--- src/rtl/gl_cmd_sequencer.sv ---
// gl_cmd_sequencer: GL command decoder/sequencer between instruction fetch and
// the matrix/vertex datapath. One command per valid/ready handshake; multi-cycle
// commands hold cmd_ready low until their sequence completes.
module gl_cmd_sequencer #(
  parameter int DATA_W     = 32,
  parameter int ADDR_W     = 32,
  parameter int NUM_COLOR  = 4,
  parameter int MV_LAT     = 4,
  parameter int PROJ_LAT   = 4,
  parameter int MMUL_LAT   = 14,
  parameter int LOAD_WORDS = 4,
  parameter int ADDR_STEP  = 4
) (
  input  logic                        clk,
  input  logic                        rst_n,
  input  logic                        cmd_valid,
  output logic                        cmd_ready,
  input  logic [7:0]                  cmd_opcode,
  input  logic [22:0]                 cmd_imm,
  input  logic [ADDR_W-1:0]           cmd_addr,
  input  logic [4*DATA_W-1:0]         bram_rdata,
  output logic [ADDR_W-1:0]           bram_addr,
  output logic                        bram_mux_sel,
  output logic [NUM_COLOR*DATA_W-1:0] color_out,
  output logic [DATA_W-1:0]           vp_x,
  output logic [DATA_W-1:0]           vp_y,
  output logic [DATA_W-1:0]           vp_w,
  output logic [DATA_W-1:0]           vp_h,
  output logic                        push_en,
  output logic                        pop_en,
  output logic                        load_en,
  output logic                        load_id_en,
  output logic                        mul_en,
  output logic                        persp_en,
  output logic                        mul_type,
  output logic                        matrix_mode,
  output logic                        err_opcode
);

  localparam logic [7:0] OP_BEGIN      = 8'h01;
  localparam logic [7:0] OP_END        = 8'h02;
  localparam logic [7:0] OP_VERTEX     = 8'h03;
  localparam logic [7:0] OP_COLOR      = 8'h04;
  localparam logic [7:0] OP_MATRIXMODE = 8'h10;
  localparam logic [7:0] OP_MULTMATRIX = 8'h11;
  localparam logic [7:0] OP_LOADID     = 8'h12;
  localparam logic [7:0] OP_LOADMATRIX = 8'h13;
  localparam logic [7:0] OP_PUSH       = 8'h14;
  localparam logic [7:0] OP_POP        = 8'h15;
  localparam logic [7:0] OP_VIEWPORT   = 8'h19;

  localparam logic [2:0] S_IDLE     = 3'd0;
  localparam logic [2:0] S_VTX_MV   = 3'd1;
  localparam logic [2:0] S_VTX_PROJ = 3'd2;
  localparam logic [2:0] S_MMUL     = 3'd3;
  localparam logic [2:0] S_LOAD     = 3'd4;
  localparam logic [2:0] S_RD_WAIT  = 3'd5;

  localparam logic [15:0] MV_LAST   = 16'(MV_LAT - 1);
  localparam logic [15:0] PROJ_LAST = 16'(PROJ_LAT - 1);
  localparam logic [15:0] PROJ_END  = 16'(PROJ_LAT);
  localparam logic [15:0] MMUL_LAST = 16'(MMUL_LAT - 1);
  localparam logic [15:0] LOAD_LAST = 16'(LOAD_WORDS - 1);

  localparam logic [DATA_W-1:0] VP_W_RST = DATA_W'(32'h43A00000);
  localparam logic [DATA_W-1:0] VP_H_RST = DATA_W'(32'h43700000);

  logic [2:0]                  state_q, state_d;
  logic [15:0]                 cnt_q, cnt_d;
  logic                        rd_vp_q, rd_vp_d;
  logic                        rd_phase_q, rd_phase_d;
  logic                        cur_mode_q, cur_mode_d;
  logic                        matrix_mode_q, matrix_mode_d;
  logic                        mul_type_q, mul_type_d;
  logic                        mux_sel_q, mux_sel_d;
  logic [ADDR_W-1:0]           addr_q, addr_d;
  logic [NUM_COLOR*DATA_W-1:0] color_q, color_d;
  logic [DATA_W-1:0]           vp_x_q, vp_x_d, vp_y_q, vp_y_d;
  logic [DATA_W-1:0]           vp_w_q, vp_w_d, vp_h_q, vp_h_d;
  logic                        push_q, push_d, pop_q, pop_d;
  logic                        load_q, load_d, load_id_q, load_id_d;
  logic                        mul_q, mul_d, persp_q, persp_d, err_q, err_d;
  logic                        accept;
  logic                        unused_imm;

  // Only bit 0 of the immediate carries meaning (matrix mode select).
  assign unused_imm = ^cmd_imm[22:1];

  assign cmd_ready    = (state_q == S_IDLE);
  assign accept       = cmd_valid && cmd_ready;
  assign bram_addr    = addr_q;
  assign bram_mux_sel = mux_sel_q;
  assign color_out    = color_q;
  assign vp_x         = vp_x_q;
  assign vp_y         = vp_y_q;
  assign vp_w         = vp_w_q;
  assign vp_h         = vp_h_q;
  assign push_en      = push_q;
  assign pop_en       = pop_q;
  assign load_en      = load_q;
  assign load_id_en   = load_id_q;
  assign mul_en       = mul_q;
  assign persp_en     = persp_q;
  assign mul_type     = mul_type_q;
  assign matrix_mode  = matrix_mode_q;
  assign err_opcode   = err_q;

  // Next-state decode: command dispatch from IDLE and per-state sequencing.
  always_comb begin
    state_d       = state_q;
    cnt_d         = cnt_q;
    rd_vp_d       = rd_vp_q;
    rd_phase_d    = rd_phase_q;
    cur_mode_d    = cur_mode_q;
    matrix_mode_d = matrix_mode_q;
    mul_type_d    = mul_type_q;
    mux_sel_d     = mux_sel_q;
    addr_d        = addr_q;
    color_d       = color_q;
    vp_x_d        = vp_x_q;
    vp_y_d        = vp_y_q;
    vp_w_d        = vp_w_q;
    vp_h_d        = vp_h_q;
    push_d        = 1'b0;
    pop_d         = 1'b0;
    load_d        = 1'b0;
    load_id_d     = 1'b0;
    mul_d         = 1'b0;
    persp_d       = 1'b0;
    err_d         = 1'b0;
    case (state_q)
      S_IDLE: begin
        if (accept) begin
          case (cmd_opcode)
            OP_BEGIN, OP_END: begin
            end
            OP_MATRIXMODE: cur_mode_d = cmd_imm[0];
            OP_LOADID: begin
              matrix_mode_d = cur_mode_q;
              load_id_d     = 1'b1;
            end
            OP_PUSH: begin
              matrix_mode_d = cur_mode_q;
              push_d        = 1'b1;
            end
            OP_POP: begin
              matrix_mode_d = cur_mode_q;
              pop_d         = 1'b1;
            end
            OP_VERTEX: begin
              mux_sel_d     = 1'b0;
              addr_d        = cmd_addr;
              mul_type_d    = 1'b0;
              matrix_mode_d = 1'b0;
              mul_d         = 1'b1;
              cnt_d         = '0;
              state_d       = S_VTX_MV;
            end
            OP_MULTMATRIX: begin
              mux_sel_d     = 1'b1;
              addr_d        = cmd_addr;
              mul_type_d    = 1'b1;
              matrix_mode_d = cur_mode_q;
              mul_d         = 1'b1;
              cnt_d         = '0;
              state_d       = S_MMUL;
            end
            OP_LOADMATRIX: begin
              mux_sel_d     = 1'b0;
              addr_d        = cmd_addr;
              matrix_mode_d = cur_mode_q;
              load_d        = 1'b1;
              cnt_d         = '0;
              state_d       = S_LOAD;
            end
            OP_COLOR, OP_VIEWPORT: begin
              mux_sel_d  = 1'b0;
              addr_d     = cmd_addr;
              rd_vp_d    = (cmd_opcode == OP_VIEWPORT);
              rd_phase_d = 1'b0;
              state_d    = S_RD_WAIT;
            end
            default: err_d = 1'b1;
          endcase
        end
      end
      S_VTX_MV: begin
        if (cnt_q == MV_LAST) begin
          matrix_mode_d = 1'b1;
          mul_d         = 1'b1;
          cnt_d         = '0;
          state_d       = S_VTX_PROJ;
        end else begin
          cnt_d = cnt_q + 16'd1;
        end
      end
      S_VTX_PROJ: begin
        // persp_en is issued from the last counted cycle; the pulse cycle itself
        // is still busy so the next command is taken only after it.
        if (cnt_q == PROJ_LAST) begin
          persp_d = 1'b1;
        end
        if (cnt_q == PROJ_END) begin
          state_d = S_IDLE;
        end else begin
          cnt_d = cnt_q + 16'd1;
        end
      end
      S_MMUL: begin
        if (cnt_q == MMUL_LAST) begin
          state_d = S_IDLE;
        end else begin
          cnt_d = cnt_q + 16'd1;
        end
      end
      S_LOAD: begin
        if (cnt_q == LOAD_LAST) begin
          state_d = S_IDLE;
        end else begin
          addr_d = addr_q + ADDR_W'(ADDR_STEP);
          cnt_d  = cnt_q + 16'd1;
        end
      end
      S_RD_WAIT: begin
        // First cycle presents the address; read data is on the lanes in the second.
        if (!rd_phase_q) begin
          rd_phase_d = 1'b1;
        end else begin
          if (rd_vp_q) begin
            vp_x_d = bram_rdata[0*DATA_W +: DATA_W];
            vp_y_d = bram_rdata[1*DATA_W +: DATA_W];
            vp_w_d = bram_rdata[2*DATA_W +: DATA_W];
            vp_h_d = bram_rdata[3*DATA_W +: DATA_W];
          end else begin
            for (int i = 0; i < NUM_COLOR; i++) begin
              color_d[i*DATA_W +: DATA_W] = bram_rdata[i*DATA_W +: DATA_W];
            end
          end
          state_d = S_IDLE;
        end
      end
      default: state_d = S_IDLE;
    endcase
  end

  // State and output registers; reset aborts any in-flight sequence.
  always_ff @(posedge clk or negedge rst_n) begin
    if (!rst_n) begin
      state_q       <= S_IDLE;
      cnt_q         <= '0;
      rd_vp_q       <= 1'b0;
      rd_phase_q    <= 1'b0;
      cur_mode_q    <= 1'b0;
      matrix_mode_q <= 1'b0;
      mul_type_q    <= 1'b0;
      mux_sel_q     <= 1'b0;
      addr_q        <= '0;
      color_q       <= '0;
      vp_x_q        <= '0;
      vp_y_q        <= '0;
      vp_w_q        <= VP_W_RST;
      vp_h_q        <= VP_H_RST;
      push_q        <= 1'b0;
      pop_q         <= 1'b0;
      load_q        <= 1'b0;
      load_id_q     <= 1'b0;
      mul_q         <= 1'b0;
      persp_q       <= 1'b0;
      err_q         <= 1'b0;
    end else begin
      state_q       <= state_d;
      cnt_q         <= cnt_d;
      rd_vp_q       <= rd_vp_d;
      rd_phase_q    <= rd_phase_d;
      cur_mode_q    <= cur_mode_d;
      matrix_mode_q <= matrix_mode_d;
      mul_type_q    <= mul_type_d;
      mux_sel_q     <= mux_sel_d;
      addr_q        <= addr_d;
      color_q       <= color_d;
      vp_x_q        <= vp_x_d;
      vp_y_q        <= vp_y_d;
      vp_w_q        <= vp_w_d;
      vp_h_q        <= vp_h_d;
      push_q        <= push_d;
      pop_q         <= pop_d;
      load_q        <= load_d;
      load_id_q     <= load_id_d;
      mul_q         <= mul_d;
      persp_q       <= persp_d;
      err_q         <= err_d;
    end
  end

endmodule

--- config.mk ---
export PLATFORM = ihp-sg13g2
export DESIGN_NAME = gl_cmd_sequencer
export DESIGN_NICKNAME = d
export VERILOG_FILES = /design/src/rtl/gl_cmd_sequencer.sv
export SDC_FILE = /design/constraint.sdc
export NUM_CORES = 1
export LEC_CHECK = 0
export BUFFER_PORTS_ARGS = -buffer_cell sg13g2_buf_2
export CAP_MARGIN = 20
export CORE_UTILIZATION = 45
export DETAILED_ROUTE_END_ITERATION = 16
export PLACE_DENSITY = 0.76
export SYNTH_ARGS = -nofsm -noshare
export SYNTH_HDL_FRONTEND = slang
export SYNTH_SLANG_ARGS = --single-unit
--- constraint.sdc ---
create_clock -name clk -period 1.2 [get_ports clk]
set_input_delay 0.12 -clock clk [delete_from_list [all_inputs] [get_ports clk]]
set_output_delay 0.12 -clock clk [all_outputs]
set_load 0.01 [all_outputs]
==> results by group, run 1 <==
Timing
  – Final number of hold-violating endpoints: 0
  – Max-fanout violation count: 0
  – Fin crit period: 1.33 ns
  – Hold_ws: 0.0352 ns
  – Slew headroom: 0.890
  – Max Slew Vio Count: 0
  – RSZ-0062 raised after global routing: true
  – Slew @ Worst Pin: 0.277 ns
  – Tcrit/Tclk final: 1.11
  – Fmax: 0.750 GHz
  – Final WS setup: -0.133 ns
  – # setup viols final: 68
  – Skew final: 0.00901 ns

Final layout
  – Layout Cells excl Fill: 1947
  – Final #Nets: 2143
  – Final core occ: 0.671
  – Filler cell count: 2246
  – Share of cells above drive strength 1: 0.367
  – Inserted Diodes: 0
  – Area growth syn-to-layout: 47.8%

Pwr
  – Switching Share: 0.225
  – Total power divided by cell area: 894 mW/mm2
  – Lkg Pwr: 1550 nW
  – Final Power: 33.1 mW
  – Maximum vdd ir drop: 9370 uV
  – Clk pwr share: 0.257
  – Part of the power in registers: 0.535
  – Comb power frac: 0.208
  – NetSw: 7.44 mW
  – Pint: 25.7 mW

Route
  – Remaining antenna violation count: 0
  – Wire per inst: 36.7 um
  – Initial DRC Count: 720
  – Avg Vias per Cell: 6.22
  – Wire length on Metal4: 2080 um
  – Total number of vias: 12100
  – DRC violations left: 0
  – Wl on Metal2: 39800 um
  – DRT Wirelength: 71400 um
  – Drt first pass iters: 5
  – Metal3 WL: 29500 um

Setup path
  – Critical path cell sequence: nand4_1 > buf_2 > or4_1 > nor2_2 > buf_2 > nand3_1 > o21ai_1 > a22oi_1
  – Crit end category: flop
  – Most frequent CP cell: buf_2
  – Reg-to-reg slack, setup: -0.13 ns
  – Slowest stage cell, crit path: or4_1
  – WS Path Type: flop to flop
  – WP data arrival: 1.51 ns
  – Worst r2r src: bram_addr[10]
  – Slowest stage delay, CP: 0.23 ns
  – CP max FO: 4
  – Worst R2R End: bram_addr[29]
  – CP Data Required Time: 1.38 ns
  – Critical Path Start Type: flop
  – Reg2reg path depth: 8

Clocking
  – CTS sink cnt: 320
  – Num CTS Buffers: 49
  – H-tree levels: 3
  – Clock Latency Late Sink: 0.31 ns
  – Worst-path clk slew: 0.03 ns
  – CTS tree: done
  – Clock Path Buffers: 3
  – Root Buffer: buf_8

Synth
  – Synth cell types: 36
  – Ys Warns: 1
  – Cell accounting for the most synthesized area: dfrbpq_1
  – Syn Nets: 1272
  – Top cells by count, synth: dfrbpq_1, mux2_1, o21ai_1
  – Mapped Avg Cell Area: 23.2 um2
  – Most used DFF post-synth: dfrbpq_1
  – Largest cells by area after synthesis: dfrbpq_1, mux2_1, o21ai_1
  – Synth Register Bits: 320
  – Sequential area share after synthesis: 0.626
  – Post-Syn Instances: 1078
  – Cell Area, Synth: 0.0251 mm2
  – Most frequent cell after synthesis: dfrbpq_1
  – Post-synth top area share: 0.626

Floorplanning
  – IO Pins: 493
  – TAP cells: 0
  – Die Area: 0.0734 mm2
  – Die Height: 271 um
  – Starting density of the core: 0.454
  – Die width: 271 um
  – Area of the core: 0.0552 mm2
  – FP Rows: 62

Global route
  – First-pass GRT wire length: 95600 um
  – Number of global-route vias before repair: 12000
  – Gr ovfl total: 0
  – GRT Resource Usage Total: 0.112
  – Antenna violations before repair: 0
  – Largest net degree at the start of global routing: 9

Worst hold path
  – Worst Hold Depth: 2
  – Worst Hold End: vp_h[6]
  – Hold Path Class: primary input to flop
  – Critical hold path startpoint: bram_rdata[102]

Status
  – Status: finished with violations
  – Failing checks: setup timing

Place
  – IO Port Bufs: 470
  – Post-DP HPWL: 48300 um
  – Placer Congestion: 0.550
  – Dpl cells: 1732

Flow run
  – Max Cap Violations: 0
-- layout by cell type (no fill, tap or decap), drive strengths merged --
cell type,netlist,routed
a21o,9,9
a21oi,55,55
a221oi,4,4
a22oi,17,17
and2,13,13
and3,6,6
and4,1,1
buf,76,826
dfrbpq,320,320
dlygate4sd3,0,119
inv,38,38
mux2,248,248
nand2,48,48
nand2b,8,8
nand3,31,31
nand3b,2,2
nand4,15,15
nor2,41,41
nor2b,11,11
nor3,21,21
nor4,9,9
o21ai,93,93
or2,3,3
or3,5,5
or4,1,1
xnor2,1,1
xor2,2,2
-- power groups by stage --
stage	Sequential [mW]	Clock, mW	Combinational, mW
detailed placement	17.7	0	5.86
global route	17.8	8.87	7.34
CTS	17.6	8.42	6.48
finish	17.7	8.52	6.88
global placement	17.6	0	5.71
floorplan	17.9	0	2.86
-- registers in the layout (all words and copies together) (netlist names), 3 cells and up --
signal	cells
color_out	128
vp_y	32
vp_h	32
bram_addr	32
state_q	3
vp_x	32
vp_w	32
cnt_q	16
-- per-stage QoR --
stage | TNS (ns) | instance area (um2) | worst slack, ns
after CTS | -2.94 | 35300 | -0.0877
after global routing | -18.57 | 37000 | -0.201
after floorplan | -1.04 | 25300 | -0.0249
after global placement | -2.67 | 31200 | -0.0836
final | -3.78 | 37000 | -0.133
after detailed placement | -8.34 | 31200 | -0.148
-- logic make-up (layout without fill, tap and decap cells) --
kind of cell	count (synthesis)	in the layout	share of synthesized area
flops	320	320	0.626
xor+xnor	3	3	0.00174
simple gates	215	215	0.0804
buf+inv	114	983	0.0444
compound gates	178	178	0.0683
mux	248	248	0.180
-- worst max-delay path: cells and delay by family (launching register included) --
| family | cells | cell delay [ns] |
|---|---|---|
| and+or+nand+nor | 4 | 0.58 |
| buffers and inverters | 2 | 0.24 |
| AOI/OAI and AO/OA | 2 | 0.21 |
| DFF | 1 | 0.19 |
-- how the worst max path moves through the flow --
stage / start / endpoint / slack [ns] / cells past startpoint
after floorplan: cnt_q[7] / bram_addr[18] / -0.02 / 9
after global placement: cnt_q[8] / cnt_q[4] / -0.08 / 8
after detailed placement: cnt_q[8] / cnt_q[4] / -0.15 / 8
after CTS: cnt_q[11] / bram_addr[29] / -0.09 / 8
after global routing: cnt_q[11] / bram_addr[14] / -0.20 / 8
final: bram_addr[10] / bram_addr[29] / -0.13 / 8
-- cell type report --
class,count,area (um2),area share
Multi-Input combinational cell,644,8430,0.228
Sequential cell,320,15700,0.424
Inverter,38,212,0.00573
Clock buffer,49,2030,0.0547
Timing Repair Buffer,896,10700,0.288
-- repair_timing --
action / 4_1_cts / 5_1_grt
endpoints found under the setup margin: 256 / 267
hold endpoints to repair: 150 / 33
setup buffers: 10 / 38
pin swaps: 21 / 36
gates resized for setup: 63 / 88
hold buffers: 94 / 25
-- layer usage --
metal   track usage  share of wire
Metal4      0.00210          0.029
Metal2        0.288           0.56
Metal3        0.171           0.41
Metal5            0              0
(Power assumes the default switching activity.)
==> run 2: changes to the inputs <==
--- a/config.mk
+++ b/config.mk
@@ -7,6 +7,7 @@
 export LEC_CHECK = 0
 export BUFFER_PORTS_ARGS = -buffer_cell sg13g2_buf_2
 export CAP_MARGIN = 20
+export CORE_MARGIN = 24
 export CORE_UTILIZATION = 45
 export DETAILED_ROUTE_END_ITERATION = 16
 export PLACE_DENSITY = 0.76
==> run 2 against run 1 <==
- the flow still finishes with violations (setup timing)
- final area increased by 0.20%
- sequential cell count is the same
- clock skew is 0.0064 ns higher
- clock-buffer cell count unchanged
- critical endpoint unchanged
==> results by group, run 2 (synthesis results as in run 1) <==
Status
  – Status: finished with violations (unchanged)
  – Failing checks: setup timing (unchanged)

Global route
  – Antenna violations before repair: 0 (unchanged)
  – Largest net degree at the start of global routing: 9 (unchanged)
  – Number of global-route vias before repair: 11800 (was 12000)
  – First-pass GRT wire length: 96400 um (was 95600 um)
  – GRT Resource Usage Total: 0.105 (was 0.112)
  – Gr ovfl total: 0 (unchanged)

Timing
  – RSZ-0062 raised after global routing: true (unchanged)
  – Slew @ Worst Pin: 0.255 ns (was 0.277 ns)
  – Tcrit/Tclk final: 1.11 (about the same)
  – Fmax: 0.752 GHz (was 0.750 GHz)
  – Final WS setup: -0.131 ns (was -0.133 ns)
  – Slew headroom: 0.898 (was 0.890)
  – # setup viols final: 52 (was 68)
  – Skew final: 0.0154 ns (was 0.00901 ns)
  – Final number of hold-violating endpoints: 0 (unchanged)
  – Max-fanout violation count: 0 (unchanged)
  – Max Slew Vio Count: 0 (unchanged)
  – Fin crit period: 1.33 ns (about the same)
  – Hold_ws: 0.0165 ns (was 0.0352 ns)

Clocking
  – Clock Path Buffers: 3 (unchanged)
  – Clock Latency Late Sink: 0.31 ns (about the same)
  – CTS sink cnt: 320 (unchanged)
  – Num CTS Buffers: 49 (unchanged)
  – H-tree levels: 3 (unchanged)
  – CTS tree: done (unchanged)
  – Root Buffer: buf_8 (unchanged)
  – Worst-path clk slew: 0.03 ns (about the same)

Setup path
  – Reg2reg path depth: 9 (was 8)
  – Critical Path Start Type: flop (unchanged)
  – WP data arrival: 1.51 ns (about the same)
  – CP Data Required Time: 1.38 ns (about the same)
  – Worst r2r src: cnt_q[8] (was bram_addr[10])
  – WS Path Type: flop to flop (unchanged)
  – Crit end category: flop (unchanged)
  – Reg-to-reg slack, setup: -0.13 ns (about the same)
  – CP max FO: 8 (was 4)
  – Worst R2R End: bram_addr[29] (unchanged)

Pwr
  – Pint: 26.0 mW (was 25.7 mW)
  – Total power divided by cell area: 903 mW/mm2 (was 894 mW/mm2)
  – Lkg Pwr: 1500 nW (was 1550 nW)
  – Clk pwr share: 0.254 (was 0.257)
  – Part of the power in registers: 0.525 (was 0.535)
  – Switching Share: 0.224 (was 0.225)
  – Maximum vdd ir drop: 19400 uV (was 9370 uV)
  – NetSw: 7.51 mW (was 7.44 mW)
  – Comb power frac: 0.221 (was 0.208)

Worst hold path
  – Worst Hold End: vp_w[1] (was vp_h[6])
  – Worst Hold Depth: 2 (unchanged)
  – Hold Path Class: primary input to flop (unchanged)
  – Critical hold path startpoint: bram_rdata[65] (was bram_rdata[102])

Place
  – Placer Congestion: 0.636 (was 0.550)
  – Dpl cells: 1723 (was 1732)
  – Post-DP HPWL: 51500 um (was 48300 um)
  – IO Port Bufs: 470 (unchanged)

Route
  – Metal3 WL: 31100 um (was 29500 um)
  – DRC violations left: 0 (unchanged)
  – Total number of vias: 11800 (was 12100)
  – Wire length on Metal4: 1900 um (was 2080 um)
  – DRT Wirelength: 72300 um (was 71400 um)
  – Drt first pass iters: 4 (was 5)
  – Wire per inst: 37.7 um (was 36.7 um)
  – Wl on Metal2: 39300 um (was 39800 um)
  – Avg Vias per Cell: 6.17 (was 6.22)
  – Remaining antenna violation count: 0 (unchanged)
  – Initial DRC Count: 746 (was 720)

Final layout
  – Most frequent cells in the layout: buf_2, dfrbpq_1, mux2_1 (unchanged)
  – Max reg flops: 128 (unchanged)
  – Flip-flop and latch area: 0.0157 mm2 (about the same)
  – Filler cell count: 2144 (was 2246)
  – Area growth syn-to-layout: 48.1% (was 47.8%)
  – Multi-input gate area: 0.00852 mm2 (was 0.00843 mm2)
  – Commonest non-fill, non-tap cell in the layout: buf_2 (unchanged)
  – Inserted Diodes: 0 (unchanged)
  – Share of cells above drive strength 1: 0.385 (was 0.367)
  – Final #Nets: 2115 (was 2143)
  – Layout Cells excl Fill: 1919 (was 1947)

Flow run
  – Max Cap Violations: 0 (unchanged)

Floorplanning
  – Die Area: 0.0806 mm2 (was 0.0734 mm2)
  – IO Pins: 493 (unchanged)
  – Die Height: 284 um (was 271 um)
  – FP Rows: 61 (was 62)
  – TAP cells: 0 (unchanged)
  – Die width: 284 um (was 271 um)
  – Area of the core: 0.0543 mm2 (was 0.0552 mm2)
  – Starting density of the core: 0.461 (was 0.454)
## run 2: stage by stage
| stage | cell area (um2) | total power, mW | utilization | setup slack [ns] | TNS, ns |
|---|---|---|---|---|---|
| floorplan | 25300 | 20.8 | - | -0.0249 | -1.04 |
| global placement | 31400 | 23.4 | 0.577 | -0.113 | -2.62 |
| detailed placement | 31400 | 23.6 | 0.577 | -0.158 | -4.66 |
| CTS | 34700 | 32.4 | 0.639 | -0.100 | -3.23 |
| global route | 37100 | 34.5 | 0.683 | -0.213 | -21.20 |
| finish | 37100 | 33.5 | 0.683 | -0.131 | -4.44 |
## run 2: repair_timing
| action | in CTS | in global routing |
|---|---|---|
| endpoints found under the hold margin | 75 | 39 |
| endpoints found under the setup margin | 91 | 250 |
| hold buffers | 53 | 35 |
| pin swaps | 30 | 38 |
| setup buffers | 32 | 36 |
| gates resized for setup | 33 | 136 |
## run 2: final cells by class
cell class                 count  area share
clock buffer                  49      0.0546
inverter                      38     0.00572
multi-input combinational    644       0.230
sequential                   320       0.423
timing repair buffer         868       0.287
## run 2: layer usage
metal | track usage | vias to the layer above | share of wire
Metal5 | 0 | - | 0
Metal4 | 0.00127 | 0 | 0.026
Metal1 | - | 5769 | -
Metal3 | 0.167 | 275 | 0.43
Metal2 | 0.259 | 5788 | 0.54
## run 2: worst max-delay path by stage
stage | startpoint | to | slack, ns
after CTS | cnt_q[11] | cnt_q[5] | -0.10
after floorplan | cnt_q[7] | bram_addr[18] | -0.02
final | cnt_q[8] | bram_addr[29] | -0.13
after global placement | cmd_opcode[5] | cnt_q[5] | -0.11
after global routing | cnt_q[8] | cnt_q[2] | -0.21
after detailed placement | cmd_opcode[5] | cnt_q[13] | -0.16
## run 2: critical path, stage by stage (launching register included)
cell,delay [ns]
dfrbpq_2,0.18
nor4_2,0.19
nand3_1,0.15
o21ai_1,0.18
nand2_2,0.13
buf_8,0.12
buf_16,0.07
buf_16,0.07
o21ai_1,0.04
a22oi_1,0.07
## run 2: power groups by stage
stage	Sequential [mW]	Combinational (mW)	Clock [mW]
CTS	17.5	6.53	8.39
floorplan	17.9	2.86	0
global route	17.7	7.90	8.88
finish	17.6	7.42	8.49
global placement	17.6	5.85	0
detailed placement	17.6	5.99	0
==> run 3: changes to the inputs <==
--- a/config.mk
+++ b/config.mk
@@ -10,7 +10,8 @@
 export CORE_MARGIN = 24
 export CORE_UTILIZATION = 45
 export DETAILED_ROUTE_END_ITERATION = 16
-export PLACE_DENSITY = 0.76
+export PLACE_DENSITY = 0.73
+export SKIP_CTS_REPAIR_TIMING = 1
 export SYNTH_ARGS = -nofsm -noshare
 export SYNTH_HDL_FRONTEND = slang
 export SYNTH_SLANG_ARGS = --single-unit
==> constraint.sdc (replaced) <==
create_clock -name clk -period 1.45 [get_ports clk]
set_input_delay 0.145 -clock clk [delete_from_list [all_inputs] [get_ports clk]]
set_output_delay 0.145 -clock clk [all_outputs]
set_load 0.01 [all_outputs]
==> run 3 against run 2 <==
- the run now ends clean
- via count shrank 12%
- sequential cell count is the same
- sequential power shrank 17%
- critical path depth shrank 1
- clock skew shrank 0.0062 ns
- power shrank 22%
- die area is the same
- maximum frequency shrank 4.5%
- utilization shrank 8.5 points
- register-to-register slack gained 0.19 ns
- wire length shrank 16%
- critical path type unchanged
- critical endpoint is now cnt_q[5]
==> results by group, run 3 (synthesis results as in run 1) <==
Floorplanning
  – TAP cells: 0 (unchanged)
  – FP Rows: 61 (unchanged)
  – Die Area: 0.0806 mm2 (unchanged)
  – Area of the core: 0.0543 mm2 (unchanged)
  – Starting density of the core: 0.461 (unchanged)
  – IO Pins: 493 (unchanged)
  – Die width: 284 um (unchanged)
  – Die Height: 284 um (unchanged)

Global route
  – Antenna violations before repair: 0 (unchanged)
  – First-pass GRT wire length: 87000 um (was 96400 um)
  – Largest net degree at the start of global routing: 9 (unchanged)
  – GRT Resource Usage Total: 0.0941 (was 0.105)
  – Number of global-route vias before repair: 11000 (was 11800)
  – Gr ovfl total: 0 (unchanged)

Route
  – Metal3 WL: 30400 um (was 31100 um)
  – DRC violations left: 0 (unchanged)
  – Drt first pass iters: 4 (unchanged)
  – DRT Wirelength: 60900 um (was 72300 um)
  – Avg Vias per Cell: 6.07 (was 6.17)
  – Initial DRC Count: 466 (was 746)
  – Remaining antenna violation count: 0 (unchanged)
  – Wire per inst: 35.3 um (was 37.7 um)
  – Wl on Metal2: 29800 um (was 39300 um)
  – Top routing layer used: Metal5 (was Metal4)
  – Wire length on Metal4: 658 um (was 1900 um)
  – Total number of vias: 10500 (was 11800)

Pwr
  – Total power divided by cell area: 802 mW/mm2 (was 903 mW/mm2)
  – Final Power: 26.1 mW (was 33.5 mW)
  – Maximum vdd ir drop: 8720 uV (was 19400 uV)
  – Lkg Pwr: 1630 nW (was 1500 nW)

Timing
  – Final setup TNS: 0 ns (was -4.44 ns)
  – Slew @ Worst Pin: 0.312 ns (was 0.255 ns)
  – Max Slew Vio Count: 0 (unchanged)
  – RSZ-0062 raised after global routing: true (unchanged)
  – Tcrit/Tclk final: 0.961 (was 1.11)
  – Fin crit period: 1.39 ns (was 1.33 ns)
  – # setup viols final: 0 (was 52)
  – Slew headroom: 0.875 (was 0.898)
  – Max-fanout violation count: 0 (unchanged)
  – Skew final: 0.00918 ns (was 0.0154 ns)
  – Fmax: 0.718 GHz (was 0.752 GHz)
  – Final number of hold-violating endpoints: 0 (unchanged)
  – Final WS setup: 0.0572 ns (was -0.131 ns)

Final layout
  – Share of cells above drive strength 1: 0.362 (was 0.385)
  – Area growth syn-to-layout: 29.6% (was 48.1%)
  – Inserted Diodes: 0 (unchanged)
  – Final core occ: 0.598 (was 0.683)
  – Commonest non-fill, non-tap cell in the layout: buf_2 (unchanged)
  – Max reg flops: 128 (unchanged)
  – Final #Nets: 1921 (was 2115)
  – Most frequent cells in the layout: buf_2, dfrbpq_1, mux2_1 (unchanged)

Clocking
  – CTS tree: done (unchanged)
  – CTS sink cnt: 320 (unchanged)
  – H-tree levels: 3 (unchanged)
  – Root Buffer: buf_8 (unchanged)
  – Num CTS Buffers: 49 (unchanged)
  – Clock Path Buffers: 3 (unchanged)
  – Worst-path clk slew: 0.03 ns (about the same)
  – Clock Latency Late Sink: 0.31 ns (about the same)

Status
  – Status: finished, final reports clean (was finished with violations)

Setup path
  – WP data arrival: 1.56 ns (was 1.51 ns)
  – CP max FO: 4 (was 8)
  – Crit end category: flop (unchanged)
  – Critical Path Start Type: flop (unchanged)
  – CP Data Required Time: 1.61 ns (was 1.38 ns)
  – WS Path Type: flop to flop (unchanged)

Place
  – Post-DP HPWL: 49600 um (was 51500 um)
  – Placer Congestion: 0.642 (was 0.636)
  – Pre-CTS WS: -0.00796 ns (was -0.158 ns)
  – IO Port Bufs: 470 (unchanged)

Flow run
  – Max Cap Violations: 0 (unchanged)

Worst hold path
  – Hold Path Class: primary input to flop (unchanged)
## run 3: changes by cell type in the layout (fill, tap and decap cells not counted), sizes merged
cell	previous run	this run
buf	829	711
dlygate4sd3	88	12
## run 3: final timing paths
path / from / depth (start not counted) / end / slack [ns]
worst max-delay path: cnt_q[13] / 8 / cnt_q[5] / 0.06
worst min-delay path: cmd_addr[1] / 3 / bram_addr[1] / 0.02
worst max register to register: cnt_q[13] / 8 / cnt_q[5] / 0.06
worst min register to register: bram_addr[1] / 2 / bram_addr[1] / 0.28
max in group asynchronous: rst_n / 4 / color_out[69] / 0.87
min in group asynchronous: rst_n / 2 / color_out[117] / 0.24
## run 3: layout make-up
cell class / instances / area [um2]
Multi-Input combinational cell: 644 / 8280
Inverter: 38 / 210
Sequential cell: 320 / 15700
Timing Repair Buffer: 674 / 6280
Clock buffer: 49 / 2030
Fill cell: 2634 / 21900
## run 3: power by group
part	internal, mW	switching, mW	total (mW)
registers	14.0	0.646	14.6
logic	2.10	2.46	4.56
clock network	4.45	2.45	6.91
## run 3: critical path, cell delays in order, from the launching register on
cell	delay [ns]
dfrbpq_2	0.19
nor4_2	0.17
buf_1	0.11
nand4_1	0.19
nor3_2	0.17
or3_1	0.18
buf_2	0.12
o21ai_1	0.07
o21ai_1	0.06
## run 3: routing by layer
metal,global-route usage,vias up
Metal1,-,5360
Metal2,0.210,4947
Metal3,0.169,157
Metal4,0,2
Metal5,0,-
## run 3: stage by stage
stage / area, um2 / hold slack [ns] / instances
6_report: 32500 / 0.0154 / 1725
2_1_floorplan: 25100 / 0.217 / 1078
5_1_grt: 32500 / 0.00189 / 1725
3_5_place_dp: 30100 / 0.276 / 1650
3_3_place_gp: 30100 / 0.274 / 1650
4_1_cts: 32100 / -0.0299 / 1699
